<file path="config.mk">
export PLATFORM = ihp-sg13g2
export DESIGN_NAME = memory_arbiter_flat
export DESIGN_NICKNAME = d
export VERILOG_FILES = /design/src/rtl/memory_arbiter_pkg.sv /design/src/rtl/memory_arbiter_if.sv /design/src/rtl/memory_arbiter_perf.sv /design/src/rtl/memory_arbiter.sv /design/src/flat_wrapper.sv
export SDC_FILE = /design/constraint.sdc
export NUM_CORES = 1
export LEC_CHECK = 0
export BUFFER_PORTS_ARGS = -buffer_cell sg13g2_buf_2
export CAP_MARGIN = 5
export CELL_PAD_IN_SITES_DETAIL_PLACEMENT = 0
export CELL_PAD_IN_SITES_GLOBAL_PLACEMENT = 2
export CORE_MARGIN = 35
export CORE_UTILIZATION = 35
export CTS_CLUSTER_SIZE = 4
export DETAILED_ROUTE_END_ITERATION = 12
export PLACE_DENSITY_LB_ADDON = 0.05
export SETUP_SLACK_MARGIN = 0.2
export SLEW_MARGIN = 0
export SYNTH_ARGS = -nofsm -noshare
export SYNTH_HDL_FRONTEND = slang
export SYNTH_HIERARCHICAL = 1
export SYNTH_SLANG_ARGS = --single-unit
</file>
<file path="constraint.sdc">
create_clock -name clk -period 2 [get_ports clk]
set_clock_uncertainty 0.15 [all_clocks]
set_input_delay 0.2 -clock clk [delete_from_list [all_inputs] [get_ports clk]]
set_output_delay 0.2 -clock clk [all_outputs]
set_load 0.005 [all_outputs]
</file>
<file path="src/rtl/memory_arbiter_pkg.sv">
// Shared types for the unified memory-bus arbiter.
// Latency: n/a (types and constants only).
// Backpressure: n/a.
//
// Provides: ADDR_W/DATA_W, word_t/addr_t, the arbiter FSM state enum,
// the fixed fetch access width and the latched bus-command struct.
package memory_arbiter_pkg;

   localparam int ADDR_W = 32;
   localparam int DATA_W = 32;

   typedef logic [DATA_W-1:0] word_t;
   typedef logic [ADDR_W-1:0] addr_t;

   typedef enum logic [1:0] {
      ARB_IDLE = 2'd0,
      ARB_IBUS = 2'd1,
      ARB_DBUS = 2'd2
   } arb_state_t;

   // Instruction fetches are always full-word accesses (funct3 LW encoding).
   localparam logic [2:0] ARB_FETCH_WIDTH = 3'b010;

   // Everything the bus sees for one transaction, captured on the grant edge.
   typedef struct packed {
      addr_t      addr;
      word_t      wdata;
      logic       we;
      logic [2:0] width;
   } bus_cmd_t;

endpackage

</file>
<file path="src/rtl/memory_arbiter_if.sv">
// Bundle of the datapath-side fetch/data ports and the memory-side bus.
// Latency: n/a (wires only).
// Backpressure: mem_req is held until mem_ready; requesters hold their level until their hit.
//
// Modports:
//   arb - the arbiter itself (consumes requests and bus responses)
//   dp  - the datapath (drives imem_*/dmem_* requests, receives loads and hits)
//   mem - the memory/RAM model (receives mem_* requests, drives mem_rdata/mem_ready)
interface memory_arbiter_if;
   import memory_arbiter_pkg::*;

   // instruction-fetch port
   logic       imem_ren;
   addr_t      imem_addr;
   word_t      imem_load;
   logic       ihit;
   // data port
   logic       dmem_ren;
   logic       dmem_wen;
   addr_t      dmem_addr;
   word_t      dmem_store;
   logic [2:0] dmem_width;
   word_t      dmem_load;
   logic       dhit;
   // unified memory bus
   logic       mem_req;
   logic       mem_we;
   addr_t      mem_addr;
   word_t      mem_wdata;
   logic [2:0] mem_width;
   word_t      mem_rdata;
   logic       mem_ready;

   modport arb (
      input  imem_ren, imem_addr, dmem_ren, dmem_wen, dmem_addr, dmem_store, dmem_width,
      input  mem_rdata, mem_ready,
      output imem_load, ihit, dmem_load, dhit,
      output mem_req, mem_we, mem_addr, mem_wdata, mem_width
   );

   modport dp (
      output imem_ren, imem_addr, dmem_ren, dmem_wen, dmem_addr, dmem_store, dmem_width,
      input  imem_load, ihit, dmem_load, dhit
   );

   modport mem (
      input  mem_req, mem_we, mem_addr, mem_wdata, mem_width,
      output mem_rdata, mem_ready
   );

endinterface

</file>
<file path="src/rtl/memory_arbiter_perf.sv">
// Performance counters for the memory arbiter (fetches, data accesses, bus wait cycles).
// Latency: counts are visible the cycle after the event that bumps them.
// Backpressure: none; purely observes, never stalls.
//
// Ports: clk, nrst; ihit_i, dhit_i, mem_req_i, mem_ready_i (observed events);
//        ifetch_cnt_o, daccess_cnt_o, wait_cnt_o (32b, wrap at 2^32).
// Only compiled when MEMORY_ARBITER_PERF_EN is defined.
`ifdef MEMORY_ARBITER_PERF_EN
module memory_arbiter_perf
   import memory_arbiter_pkg::*;
(
   input  logic  clk,
   input  logic  nrst,
   input  logic  ihit_i,
   input  logic  dhit_i,
   input  logic  mem_req_i,
   input  logic  mem_ready_i,
   output word_t ifetch_cnt_o,
   output word_t daccess_cnt_o,
   output word_t wait_cnt_o
);

   word_t ifetch_q, daccess_q, wait_q;

   always_ff @(posedge clk or negedge nrst) begin
      if (!nrst) begin
         ifetch_q  <= '0;
         daccess_q <= '0;
         wait_q    <= '0;
      end else begin
         if (ihit_i)                   ifetch_q  <= ifetch_q + 1'b1;
         if (dhit_i)                   daccess_q <= daccess_q + 1'b1;
         if (mem_req_i && !mem_ready_i) wait_q   <= wait_q + 1'b1;
      end
   end

   assign ifetch_cnt_o  = ifetch_q;
   assign daccess_cnt_o = daccess_q;
   assign wait_cnt_o    = wait_q;

endmodule
`endif

</file>
<file path="src/rtl/memory_arbiter.sv">
// Shares one single-ported memory bus between instruction fetch and data access; data wins.
// Latency: request at cycle 0 -> mem_req from cycle 1; mem_ready at cycle k -> hit at k+1.
// Backpressure: one transaction in flight; bus outputs held stable until mem_ready, no timeout.
//
// Ports: clk, nrst (async active-low); bus (memory_arbiter_if.arb) carrying imem_*, dmem_*, mem_*.
// Optional (MEMORY_ARBITER_PERF_EN): perf_ifetch_cnt, perf_daccess_cnt, perf_wait_cnt.
module memory_arbiter
   import memory_arbiter_pkg::*;
(
   input  logic          clk,
   input  logic          nrst,
   memory_arbiter_if.arb bus
`ifdef MEMORY_ARBITER_PERF_EN
   ,
   output word_t         perf_ifetch_cnt,
   output word_t         perf_daccess_cnt,
   output word_t         perf_wait_cnt
`endif
);

   arb_state_t state_q, state_d;
   bus_cmd_t   cmd_q, cmd_d;
   logic       ihit_q, ihit_d;
   logic       dhit_q, dhit_d;
   word_t      iload_q, iload_d;
   word_t      dload_q, dload_d;

   logic       d_go, i_go;
   logic       mem_req_s;

   // A port whose hit is showing this cycle is still holding its request
   // (the requester only reacts to the hit one cycle late), so it is masked.
   assign d_go = (bus.dmem_ren | bus.dmem_wen) & ~dhit_q;
   assign i_go = bus.imem_ren & ~ihit_q;

   // ---------------------------------------------------------------- state register
   always_ff @(posedge clk or negedge nrst) begin
      if (!nrst) state_q <= ARB_IDLE;
      else       state_q <= state_d;
   end

   // ---------------------------------------------------------------- next state
   always_comb begin
      state_d = state_q;
      unique case (state_q)
         ARB_IDLE: begin
            if (d_go)      state_d = ARB_DBUS;
            else if (i_go) state_d = ARB_IBUS;
         end
         ARB_IBUS, ARB_DBUS: begin
            if (bus.mem_ready) state_d = ARB_IDLE;
         end
         default: state_d = ARB_IDLE;
      endcase
   end

   // ---------------------------------------------------------------- outputs
   // mem_req decodes straight from the state register so an async reset
   // drops it at once and abandons any transaction in flight.
   always_comb begin
      mem_req_s     = (state_q != ARB_IDLE);
      bus.mem_req   = mem_req_s;
      bus.mem_we    = cmd_q.we & mem_req_s;
      bus.mem_addr  = cmd_q.addr;
      bus.mem_wdata = cmd_q.wdata;
      bus.mem_width = cmd_q.width;
      bus.ihit      = ihit_q;
      bus.dhit      = dhit_q;
      bus.imem_load = iload_q;
      bus.dmem_load = dload_q;
   end

   // ---------------------------------------------------------------- command / response path
   always_comb begin
      cmd_d   = cmd_q;
      ihit_d  = 1'b0;
      dhit_d  = 1'b0;
      iload_d = iload_q;
      dload_d = dload_q;

      // ren & wen together is a store: dmem_wen alone drives the write flag.
      if (state_q == ARB_IDLE) begin
         if (d_go) begin
            cmd_d.addr  = bus.dmem_addr;
            cmd_d.wdata = bus.dmem_store;
            cmd_d.we    = bus.dmem_wen;
            cmd_d.width = bus.dmem_width;
         end else if (i_go) begin
            cmd_d.addr  = bus.imem_addr;
            cmd_d.wdata = '0;
            cmd_d.we    = 1'b0;
            cmd_d.width = ARB_FETCH_WIDTH;
         end
      end

      if (bus.mem_ready) begin
         if (state_q == ARB_IBUS) begin
            ihit_d  = 1'b1;
            iload_d = bus.mem_rdata;
         end
         if (state_q == ARB_DBUS) begin
            dhit_d = 1'b1;
            if (!cmd_q.we) dload_d = bus.mem_rdata;
         end
      end
   end

   always_ff @(posedge clk or negedge nrst) begin
      if (!nrst) begin
         cmd_q   <= '0;
         ihit_q  <= 1'b0;
         dhit_q  <= 1'b0;
         iload_q <= '0;
         dload_q <= '0;
      end else begin
         cmd_q   <= cmd_d;
         ihit_q  <= ihit_d;
         dhit_q  <= dhit_d;
         iload_q <= iload_d;
         dload_q <= dload_d;
      end
   end

`ifdef MEMORY_ARBITER_PERF_EN
   memory_arbiter_perf u_perf (
      .clk           (clk),
      .nrst          (nrst),
      .ihit_i        (ihit_q),
      .dhit_i        (dhit_q),
      .mem_req_i     (mem_req_s),
      .mem_ready_i   (bus.mem_ready),
      .ifetch_cnt_o  (perf_ifetch_cnt),
      .daccess_cnt_o (perf_daccess_cnt),
      .wait_cnt_o    (perf_wait_cnt)
   );
`endif

endmodule

</file>
<file path="src/flat_wrapper.sv">
// flat-port wrapper written by rule: the top's interface ports become plain ports
module memory_arbiter_flat import memory_arbiter_pkg::*;
  (clk, nrst, bus_imem_ren, bus_imem_addr, bus_dmem_ren, bus_dmem_wen, bus_dmem_addr, bus_dmem_store, bus_dmem_width, bus_mem_rdata, bus_mem_ready, bus_imem_load, bus_ihit, bus_dmem_load, bus_dhit, bus_mem_req, bus_mem_we, bus_mem_addr, bus_mem_wdata, bus_mem_width);
  memory_arbiter_if bus_i ();
  input  logic clk;
  input  logic nrst;
  input wire logic [$bits(bus_i.imem_ren)-1:0] bus_imem_ren;
  input wire logic [$bits(bus_i.imem_addr)-1:0] bus_imem_addr;
  input wire logic [$bits(bus_i.dmem_ren)-1:0] bus_dmem_ren;
  input wire logic [$bits(bus_i.dmem_wen)-1:0] bus_dmem_wen;
  input wire logic [$bits(bus_i.dmem_addr)-1:0] bus_dmem_addr;
  input wire logic [$bits(bus_i.dmem_store)-1:0] bus_dmem_store;
  input wire logic [$bits(bus_i.dmem_width)-1:0] bus_dmem_width;
  input wire logic [$bits(bus_i.mem_rdata)-1:0] bus_mem_rdata;
  input wire logic [$bits(bus_i.mem_ready)-1:0] bus_mem_ready;
  output wire logic [$bits(bus_i.imem_load)-1:0] bus_imem_load;
  output wire logic [$bits(bus_i.ihit)-1:0] bus_ihit;
  output wire logic [$bits(bus_i.dmem_load)-1:0] bus_dmem_load;
  output wire logic [$bits(bus_i.dhit)-1:0] bus_dhit;
  output wire logic [$bits(bus_i.mem_req)-1:0] bus_mem_req;
  output wire logic [$bits(bus_i.mem_we)-1:0] bus_mem_we;
  output wire logic [$bits(bus_i.mem_addr)-1:0] bus_mem_addr;
  output wire logic [$bits(bus_i.mem_wdata)-1:0] bus_mem_wdata;
  output wire logic [$bits(bus_i.mem_width)-1:0] bus_mem_width;
  assign bus_i.imem_ren = bus_imem_ren;
  assign bus_i.imem_addr = bus_imem_addr;
  assign bus_i.dmem_ren = bus_dmem_ren;
  assign bus_i.dmem_wen = bus_dmem_wen;
  assign bus_i.dmem_addr = bus_dmem_addr;
  assign bus_i.dmem_store = bus_dmem_store;
  assign bus_i.dmem_width = bus_dmem_width;
  assign bus_i.mem_rdata = bus_mem_rdata;
  assign bus_i.mem_ready = bus_mem_ready;
  assign bus_imem_load = bus_i.imem_load;
  assign bus_ihit = bus_i.ihit;
  assign bus_dmem_load = bus_i.dmem_load;
  assign bus_dhit = bus_i.dhit;
  assign bus_mem_req = bus_i.mem_req;
  assign bus_mem_we = bus_i.mem_we;
  assign bus_mem_addr = bus_i.mem_addr;
  assign bus_mem_wdata = bus_i.mem_wdata;
  assign bus_mem_width = bus_i.mem_width;
  memory_arbiter u_core (.clk(clk), .nrst(nrst), .bus(bus_i));
endmodule
</file>
-- Word-level counts from Yosys, hierarchy flattened
Cells that the tools add are included.
- bits in writable memories: 0
- memories kept: 0
- latch bits: 0
- register bits: 136
- ROM bits: 0
- logic and storage cells: 38
- output and inout port bits: 135
- bits of input ports: 137
- bitwise logic cells: 7
- equal/unequal tests: 4
- div/mod/pow operators: 0
- shift operators: 0
- multipliers: 0
- reductions and logical operators: 8
- order comparisons: 0
- muxes and demuxes: 10
- add/sub/neg operators: 0
- operator list (kind ; count):
    $mux 68 ; 2
    $mux 2 ; 3
    $reduce_and 2->1 ; 3
    $mux 1 ; 4
    $pmux 2 s2 ; 1
    $reduce_bool 2->1 ; 2
    $and 1x1->1 ; 3
    $ne 3x1->1 const B ; 1
    $not 1->1 ; 3
    $reduce_and 3->1 ; 1
    $eq 2x1->1 const B ; 1
    $eq 2x2->1 const B ; 1
    $logic_not 2->1 ; 1
    $ne 2x2->1 const B ; 1
    $reduce_or 2->1 ; 1
    $or 1x1->1 ; 1

-- Longest topological paths before layout
Gate-level depths: netlist of run 1.
- depth in word-level cells: 5
- mapped depth: 7

-- Worst setup path after synthesis of run 1
OpenSTA, ideal clock, no wires.
- path kind: reg-to-reg
- start: reg u_core.state_q[1]
- end: reg u_core.dload_q[10], in the netlist u_core/bus.dmem_load[10]
- stages on the path, launching flop included: 5
- data arrival time: 0.795 ns
- required time: 1.728 ns
- path slack: 0.934 ns
- period minus slack after synthesis: 1.066 ns
- cells stage by stage: dfrbpq_1 nand2_2 nor3_2 buf_8 mux2_1
- cells in the longest elaborated chain, start to end: 2
- RTL lines (what ; RTL line ; text):
    from (decl) ; memory_arbiter.sv:21 ; arb_state_t state_q, state_d;
    from (signal assigned) ; memory_arbiter.sv:39 ; else state_q <= state_d;
    $eq 2x2->1 ; memory_arbiter.sv:101 ; if (state_q == ARB_DBUS) begin
    $reduce_and 3->1 (no line) ; n/a ;
    to (signal assigned) ; memory_arbiter.sv:120 ; dload_q <= dload_d;
    to (decl) ; memory_arbiter.sv:26 ; word_t dload_q, dload_d;
Every way passes these cells.
A chain may end at the register's enable or synchronous reset.

-- Final worst setup path of run 1
- start: reg u_core.dhit_q, in the netlist u_core/bus.dhit
- end: reg u_core.cmd_q, in the netlist u_core/bus.mem_addr[22]
- cells in the longest elaborated chain, start to end: 4
- RTL lines (what ; RTL line ; text):
    from (decl) ; memory_arbiter.sv:24 ; logic dhit_q, dhit_d;
    from (signal assigned) ; memory_arbiter.sv:118 ; dhit_q <= dhit_d;
    $not 1->1 (*) ; memory_arbiter.sv:33 ; assign d_go = (bus.dmem_ren | bus.dmem_wen) & ~dhit_q;
    $and 1x1->1 (*) ; memory_arbiter.sv:33 ;
    $reduce_bool 2->1 (no line) ; n/a ;
    $reduce_and 2->1 (no line) ; n/a ;
    to (signal assigned) ; memory_arbiter.sv:116 ; cmd_q <= cmd_d;
    to (decl) ; memory_arbiter.sv:22 ; bus_cmd_t cmd_q, cmd_d;
Every way passes the cells marked *; elsewhere a longest branch is shown, timed or not.

==> results.yml, run 1 <==
critical_path:
  worstSetupEndpointType: "flop"
  required_ns: 2.08
  cp_max_fo: 8
  critPathLaunchType: "flop"
  arrival_ns: 1.75
  worstSetupPathType: "reg -> reg"
floorplan:
  num_tap_cells: 0
  fp.coreArea_um2: 32100
  initial_utilization_pct: 35.8
  die_w_um: 251
  ios: 272
  die_h_um: 251
  rows: 47
  die_area_um2: 63200
timing:
  setup_violations: 0
  hold_viol: 0
  final.period_utilization_pct: 83.5
  tightest_slew_ns: 0.406
  drv_fanout: 1
  slew_violations: 0
  fin_ws_ns: 0.330
  finalCriticalPeriod_ns: 1.67
  rsz0062_at_grt: "false"
  tns_ns: 0
  max_freq_ghz: 0.599
  max-slew-margin-rel_pct: 83.8
drt:
  initialDrtViolationCount: 259
  wl_metal4_um: 277
  routed_via_density: 5.37
  routed_wl_um: 35000
  ant_nets: 0
  metal2_length_um: 18300
  metal3WireLength_um: 16400
  firstDrtPassIters: 4
  vias: 5460
  drt-wirelength-per-cell_um: 34.5
  drc: 0
logic_synthesis:
  yosysWarnings: 4
  syn_inst: 601
  synth_top_cell_by_area: "dfrbpq_1"
  ys_ff_latch: 136
  ys_seq_area_share_pct: 57.9
  synth_cell_types: 25
  syn_area_um2: 11500
  avgSynthCellArea_um2: 19.1
  synth_area_leaders: "dfrbpq_1 58%, mux2_1 9.8%, buf_1 4.7%, a21o_1 3.5%, inv_1 3.2%"
  synth_top_cell_area_share_pct: 57.9
  syn_nets: 738
place:
  pre_cts_slack_ns: 0.302
  portBuffers: 271
  dp_hpwl_um: 28500
  place_congestion: 0.589
clock_tree:
  cts_tree: "built"
  cts_buffers: 49
  cts-htree-levels: 5
  clk_pin_slew_worst_paths_ns: 0.02
  root_buffer: "buf_8"
  postCtsSetupBuffers: 0
  clock-sinks: 136
  clk_latency_ns: 0.36
  clock_path_buffers: 3
global_route:
  grt_pass1_wl_um: 48800
  grt_usage_pct: 7.16
  grt_pass1_vias: 6043
  antenna_found_initial: 0
  grt_max_degree: 17
  grt_overflow: 0
pwr:
  internal-power_mw: 9.45
  vdd_drop_max_uv: 9840
  swShare_pct: 23.6
  seq_power_share_pct: 47.2
  p_leak_nw: 1100
  cellPowerDensity_nw_per_um2: 732
  pwr-share-comb_pct: 25.7
  p_switching_mw: 2.92
  power.share.clock_pct: 27.1
  power_mw: 12.4
finish:
  fillers: 1833
  nets: 1147
  n_antenna_cell: 0
  drive_gt1_share_pct: 33.8
  syn_to_final_growth_pct: 46.7
  multi_input_area_um2: 3310
  regArea_um2: 6660
worst_hold_path:
  hp-class: "in -> reg"
job:
  max-cap-violations: 0
outcome:
  status: "finished with violations"
  violations: "max-fanout violations"
layer usage:
| metal | part of all wire, % | vias to the layer above | global-route usage, % |
|---|---|---|---|
| Metal5 | 0 | - | 0 |
| Metal4 | 0.79 | 0 | 0.137 |
| Metal3 | 47 | 45 | 12.0 |
| Metal2 | 52 | 2541 | 16.9 |
| Metal1 | - | 2874 | - |
sequential cells by signal, summed over array words and instances (netlist names):
signal / flops
u_core/state_q: 2
u_core/bus.mem_addr: 32
u_core/bus.mem_width: 3
u_core/bus.dhit: 1
u_core/bus.ihit: 1
u_core/bus.dmem_load: 32
u_core/cmd_q: 1
u_core/bus.imem_load: 32
u_core/bus.mem_wdata: 32
placed cells by master, fill, tap and decap left out, types with 2 or more instances in the layout:
cell type,Yosys,layout
a21o_1,32,32
a21oi_1,2,2
a22oi_1,33,33
buf_1,74,66
buf_16,0,16
buf_2,6,283
buf_4,16,3
buf_8,14,33
dfrbpq_1,136,136
dlygate4sd3_1,0,116
inv_1,68,76
mux2_1,62,62
mux2_2,3,3
nand2_1,2,2
nand2b_1,2,2
nand3_1,34,34
nor2_1,36,36
nor2_2,2,2
nor2b_1,4,4
nor3_1,32,32
o21ai_1,37,37
power groups by stage:
stage               Clock [mW]  Sequential, mW  Combinational [mW]
CTS                       3.40            5.85                3.25
detailed placement           0            5.86                3.05
global placement             0            5.85                3.00
floorplan                    0            5.73                1.83
global route              3.54            5.95                3.53
finish                    3.36            5.83                3.18
through the flow:
| stage | utilization [%] | hold slack (ns) | cells | cell area (um2) |
|---|---|---|---|---|
| 6_report | 52.5 | 0.0116 | 1016 | 16900 |
| 5_1_grt | 52.5 | 0.0187 | 1016 | 16900 |
| 4_1_cts | 52.5 | 0.000105 | 1016 | 16900 |
| 3_5_place_dp | 41.8 | 0.125 | 843 | 13400 |
| 3_3_place_gp | 41.8 | 0.123 | 842 | 13400 |
| 2_1_floorplan | - | 0.111 | 601 | 11500 |
timing repair:
item / in CTS / in global routing
hold buffers: 116 / 0
endpoints found under the setup margin: 0 / 5
gates resized for setup: 0 / 2
endpoints found under the hold margin: 134 / 0
final cells by class:
type | count | area share (%)
sequential | 136 | 39.5
inverter | 69 | 2.24
clock inverter | 8 | 0.258
multi-input combinational | 286 | 19.6
timing repair buffer | 468 | 29.5
clock buffer | 49 | 8.91
worst max-delay path, cell delays in order (launching register included):
cell           delay [ns]
dfrbpq_1             0.28
buf_2                0.17
buf_1                0.16
buf_2                0.16
nor3_1               0.06
a21o_1               0.11
dlygate4sd3_1        0.38
a22oi_1              0.07
kinds of logic (layout without fill, tap and decap cells):
family	Yosys count	after routing	synth area share [%]
multiplexers	65	65	10.3
AND/OR/NAND/NOR	117	117	8.77
AO/OA/AOI/OAI	104	104	9.72
buffers and inverters	179	594	13.3
flip-flops	136	136	57.9
Yosys cell counts, drive strengths merged:
cell type,instances
inv,69
o21ai,37
mux2,65
nor2,38
nor2b,4
nand2b,2
buf,110
a22oi,33
nor3,33
or3,1
a21oi,2
and2,1
nand3,34
nand2,3
or2,1
a21o,32
dfrbpq,136
path summary, 6_finish.rpt:
path,start,endpoint,slack (ns),cells past startpoint
min in group asynchronous,nrst,u_core/bus.imem_load[14],0.06,2
max in group asynchronous,nrst,u_core/bus.mem_wdata[11],1.20,4
hold reg to reg,u_core/bus.mem_addr[6],u_core/bus.mem_addr[6],0.13,2
setup reg to reg,u_core/bus.dhit,u_core/bus.mem_addr[22],0.33,7
setup / recovery,u_core/bus.dhit,u_core/bus.mem_addr[22],0.33,7
hold / removal,bus_imem_addr[3],u_core/bus.mem_addr[3],0.01,4
(Power assumes the default switching activity.)
==> inputs of run 2 (changes only) <==
--- a/config.mk
+++ b/config.mk
@@ -10,7 +10,7 @@
 export CELL_PAD_IN_SITES_DETAIL_PLACEMENT = 0
 export CELL_PAD_IN_SITES_GLOBAL_PLACEMENT = 2
 export CORE_MARGIN = 35
-export CORE_UTILIZATION = 35
+export CORE_UTILIZATION = 29
 export CTS_CLUSTER_SIZE = 4
 export DETAILED_ROUTE_END_ITERATION = 12
 export PLACE_DENSITY_LB_ADDON = 0.05
==> constraint.sdc (replaced) <==
create_clock -name clk -period 1.4 [get_ports clk]
set_clock_uncertainty 0.15 [all_clocks]
set_input_delay 0.14 -clock clk [delete_from_list [all_inputs] [get_ports clk]]
set_output_delay 0.14 -clock clk [all_outputs]
set_load 0.005 [all_outputs]
==> results.yml, run 2 (synthesized netlist as in run 1, its figures left out) <==
outcome:
  status: "finished with violations"
  violations: "max-fanout violations"
critical_path:
  critical_path.startpoint: "bus_mem_ready"
  critPathLaunchType: "input pin"
  worstSetupPathType: "in -> reg"
  required_ns: 1.50
  cp_max_fo: 8
  worstSetupEndpointType: "flop"
  arrival_ns: 1.26
  reg2reg_from: "u_core/state_q[0]"
finish:
  syn_to_final_growth_pct: 53.1
  regArea_um2: 6670
  multi_input_area_um2: 3330
  fillers: 2231
  final_area_um2: 17600
  nets: 1182
  final_cell_mix: "301 x buf_2, 135 x dlygate4sd3_1, 134 x dfrbpq_1"
  n_antenna_cell: 0
  final_common_cell: "buf_2"
  drive_gt1_share_pct: 36.5
floorplan:
  fp.coreArea_um2: 38300
  die_area_um2: 72500
  num_tap_cells: 0
  ios: 272
  initial_utilization_pct: 30.0
  rows: 51
  die_w_um: 269
  die_h_um: 269
timing:
  tns_ns: 0
  rsz0062_at_grt: "true"
  drv_fanout: 1
  max_freq_ghz: 0.863
  slew_violations: 0
  holdWs_ns: 0.0524
  final.period_utilization_pct: 82.8
  setup_violations: 0
  finalCriticalPeriod_ns: 1.16
  max-slew-margin-rel_pct: 90.0
  hold_viol: 0
  tightest_slew_ns: 0.250
clock_tree:
  cts-htree-levels: 5
  root_buffer: "buf_8"
  cts_buffers: 49
  clock-sinks: 136
  clock_path_buffers: 3
  clk_latency_ns: 0.36
  cts_tree: "built"
  clk_pin_slew_worst_paths_ns: 0.03
place:
  placed_cell_area_um2: 13600
  place_congestion: 0.578
  dp_hpwl_um: 29300
  portBuffers: 271
global_route:
  grt_overflow: 0
  antenna_found_initial: 0
  grt_pass1_vias: 6281
  grt_usage_pct: 6.42
  grt_pass1_wl_um: 51000
  grt_max_degree: 17
drt:
  firstDrtPassIters: 4
  vias: 5601
  routed_via_density: 5.33
  drt-wirelength-per-cell_um: 34.2
  drc: 0
  ant_nets: 0
  initialDrtViolationCount: 212
  routed_wl_um: 35900
pwr:
  p_leak_nw: 1460
  vdd_drop_max_uv: 11300
  cellPowerDensity_nw_per_um2: 1020
  power_mw: 18.0
worst_hold_path:
  min_from: "bus_imem_ren"
  hp-class: "in -> reg"
job:
  max-cap-violations: 0
-- run 2: changes by cell type in the layout (fill, tap and decap cells not counted), sizes merged --
cell	delta
dlygate4sd2	+1
dlygate4sd3	+19
buf	+15
-- run 2: metal layers --
metal	up-vias	track usage [%]	wire length (um)
Metal1	2952	-	-
Metal2	2608	14.7	18300
Metal3	41	11.2	17100
Metal4	0	0.0524	451
Metal5	-	0	0
-- run 2: final timing paths --
path | to | slack, ns | depth (start not counted)
setup / recovery | u_core/bus.dmem_load[9] | 0.24 | 7
hold / removal | u_core/cmd_q[3] | 0.05 | 5
setup reg to reg | u_core/bus.mem_wdata[25] | 0.26 | 7
hold reg to reg | u_core/bus.mem_width[2] | 0.13 | 2
max in group asynchronous | u_core/bus.dmem_load[26] | 0.35 | 4
min in group asynchronous | u_core/bus.mem_addr[11] | 0.36 | 3
-- run 2: layout make-up --
type / instances / share of cell area (%)
Sequential cell: 136 / 37.8
Timing Repair Buffer: 503 / 32.3
Multi-Input combinational cell: 286 / 18.9
Clock buffer: 49 / 8.54
Inverter: 69 / 2.14
Clock inverter: 8 / 0.247
-- run 2: worst max-delay path, cell delays in order --
cell	delay [ns]
dlygate4sd3_1	0.38
buf_2	0.11
nand2_2	0.06
nor3_2	0.09
buf_8	0.11
buf_2	0.16
mux2_1	0.20
-- run 2: power breakdown --
group,internal (mW),total (mW),switching (mW)
clock network,3.40,4.80,1.40
logic,2.64,4.85,2.21
registers,7.72,8.33,0.603
-- run 2: metrics by stage --
stage               utilization, %  setup slack [ns]  instances
finish                        46.0             0.241       1051
CTS                           45.5             0.205       1049
global placement              35.5            0.0310        853
global route                  46.0             0.166       1051
floorplan                        -             0.334        601
detailed placement            35.5           0.00751        853
-- run 2: what timing repair did --
| action | in CTS | in global routing |
|---|---|---|
| setup buffers | 3 | 2 |
| pin swaps | 1 | 7 |
| endpoints found under the hold margin | 145 | 0 |
| resized for setup | 11 | 33 |
| gates cloned | 0 | 0 |
| endpoints found under the setup margin | 77 | 66 |
| hold buffers | 136 | 0 |
==> inputs of run 3 (changes only) <==
==> constraint.sdc (replaced) <==
create_clock -name clk -period 1 [get_ports clk]
set_clock_uncertainty 0.15 [all_clocks]
set_input_delay 0.1 -clock clk [delete_from_list [all_inputs] [get_ports clk]]
set_output_delay 0.1 -clock clk [all_outputs]
set_load 0.005 [all_outputs]
==> results.yml, run 3 (synthesized netlist as in run 1, its figures left out) <==
place:
  portBuffers: 271
  placed_cell_area_um2: 14300
  pre_cts_slack_ns: -0.203
  placed_cells: 877
  dp_hpwl_um: 29300
  place_congestion: 0.587
timing:
  drv_fanout: 1
  final.period_utilization_pct: 117
  holdWs_ns: -0.116
  hold_viol: 3
  setup_violations: 135
  rsz0062_at_grt: "true"
  tightest_slew_ns: 0.238
  slew_violations: 0
  finalCriticalPeriod_ns: 1.17
  max_freq_ghz: 0.858
  fin_ws_ns: -0.165
  max-slew-margin-rel_pct: 90.5
finish:
  final_cell_mix: "252 x buf_2, 171 x buf_1, 134 x dlygate4sd3_1"
  syn_to_final_growth_pct: 80.6
  n_antenna_cell: 0
  final_common_cell: "buf_2"
  fillers: 2110
  fin_cells: 1219
  regArea_um2: 6770
  nets: 1350
  final_area_um2: 20800
  drive_gt1_share_pct: 40.4
  multi_input_area_um2: 3340
clock_tree:
  holdBufCountCts: 134
  cts-htree-levels: 5
  root_buffer: "buf_8"
  clk_latency_ns: 0.36
  cts_tree: "built"
  clock_path_buffers: 3
  clock-sinks: 136
  cts_buffers: 49
  clk_pin_slew_worst_paths_ns: 0.03
floorplan:
  fp.coreArea_um2: 38300
  num_tap_cells: 0
  ios: 272
  die_h_um: 269
  die_area_um2: 72500
  die_w_um: 269
  initial_utilization_pct: 30.0
  rows: 51
outcome:
  violations: "negative hold slack, max-fanout violations, negative setup slack"
  status: "finished with violations"
drt:
  drt-wirelength-per-cell_um: 31.2
  drc: 0
  firstDrtPassIters: 4
  routed_wl_um: 38000
  routed_via_density: 5.07
  ant_nets: 0
  initialDrtViolationCount: 205
  wl_metal4_um: 459
  metal2_length_um: 20400
  metal3WireLength_um: 17200
  vias: 6175
global_route:
  grt_max_degree: 17
  grt_usage_pct: 6.63
  grt_pass1_vias: 6721
  antenna_found_initial: 0
  grt_overflow: 0
  grt_pass1_wl_um: 53100
critical_path:
  required_ns: 1.09
  worstSetupEndpointType: "flop"
  arrival_ns: 1.26
  critPathLaunchType: "flop"
  worstSetupPathType: "reg -> reg"
  cp_max_fo: 8
pwr:
  power_mw: 29.7
  p_leak_nw: 1320
  cellPowerDensity_nw_per_um2: 1430
  vdd_drop_max_uv: 15800
job:
  max-cap-violations: 0
worst_hold_path:
  hp-class: "in -> reg"
==> run 3: cell types whose count changed in the layout (fill, tap and decap cells not counted), sizes merged <==
cell         change
buf            +170
dlygate4sd2      -1
dlygate4sd3      -1
==> run 3: worst paths after layout <==
check	start	depth (start not counted)	slack, ns	endpoint
worst max-delay path	u_core/state_q[1]	7	-0.17	u_core/bus.dmem_load[31]
worst min-delay path	bus_dmem_wen	4	-0.12	u_core/cmd_q[3]
worst max register to register	u_core/state_q[1]	7	-0.17	u_core/bus.dmem_load[31]
worst min register to register	u_core/bus.mem_wdata[24]	2	0.15	u_core/bus.mem_wdata[24]
max in group asynchronous	nrst	4	0.28	u_core/bus.mem_addr[6]
min in group asynchronous	nrst	2	0.02	u_core/bus.dmem_load[2]
==> run 3: cell type report <==
| cell class | instances | share of cell area, % |
|---|---|---|
| clock buffer | 49 | 7.24 |
| timing repair buffer | 671 | 42.1 |
| multi-input combinational | 286 | 16.1 |
| inverter | 69 | 1.82 |
| clock inverter | 8 | 0.210 |
| sequential | 136 | 32.6 |
==> run 3: critical path: stages (launching register included) <==
cell,delay (ns)
dfrbpq_2,0.19
buf_1,0.07
buf_2,0.07
nand2_2,0.05
nor3_2,0.11
buf_8,0.15
buf_16,0.09
mux2_2,0.17
==> run 3: report_power, final <==
group	internal, mW	switching (mW)	total [mW]
logic	7.14	3.83	11.0
clock network	4.76	1.99	6.75
registers	11.0	0.954	12.0
==> run 3: repair_timing <==
| item | CTS | global route |
|---|---|---|
| setup endpoints to repair | 269 | 271 |
| setup buffers | 109 | 42 |
| resized for setup | 88 | 113 |
| pin swaps | 25 | 13 |
| endpoints found under the hold margin | 141 | 3 |
==> run 3: stage by stage <==
| stage | hold WS, ns | TNS, ns | utilization (%) |
|---|---|---|---|
| 2_1_floorplan | 0.0414 | -2.60 | - |
| 5_1_grt | -0.119 | -22.68 | 54.3 |
| 6_report | -0.116 | -14.36 | 54.3 |
| 4_1_cts | -0.134 | -11.88 | 50.9 |
| 3_5_place_dp | 0.129 | -15.97 | 37.2 |
| 3_3_place_gp | 0.127 | -13.07 | 37.2 |
==> run 3: routing by layer <==
metal / vias to the layer above / global-route usage, % / part of all wire [%]
Metal2: 2839 / 15.7 / 54
Metal5: - / 0 / 0
Metal3: 38 / 11.2 / 45
Metal4: 0 / 0.0524 / 1.2
Metal1: 3298 / - / -
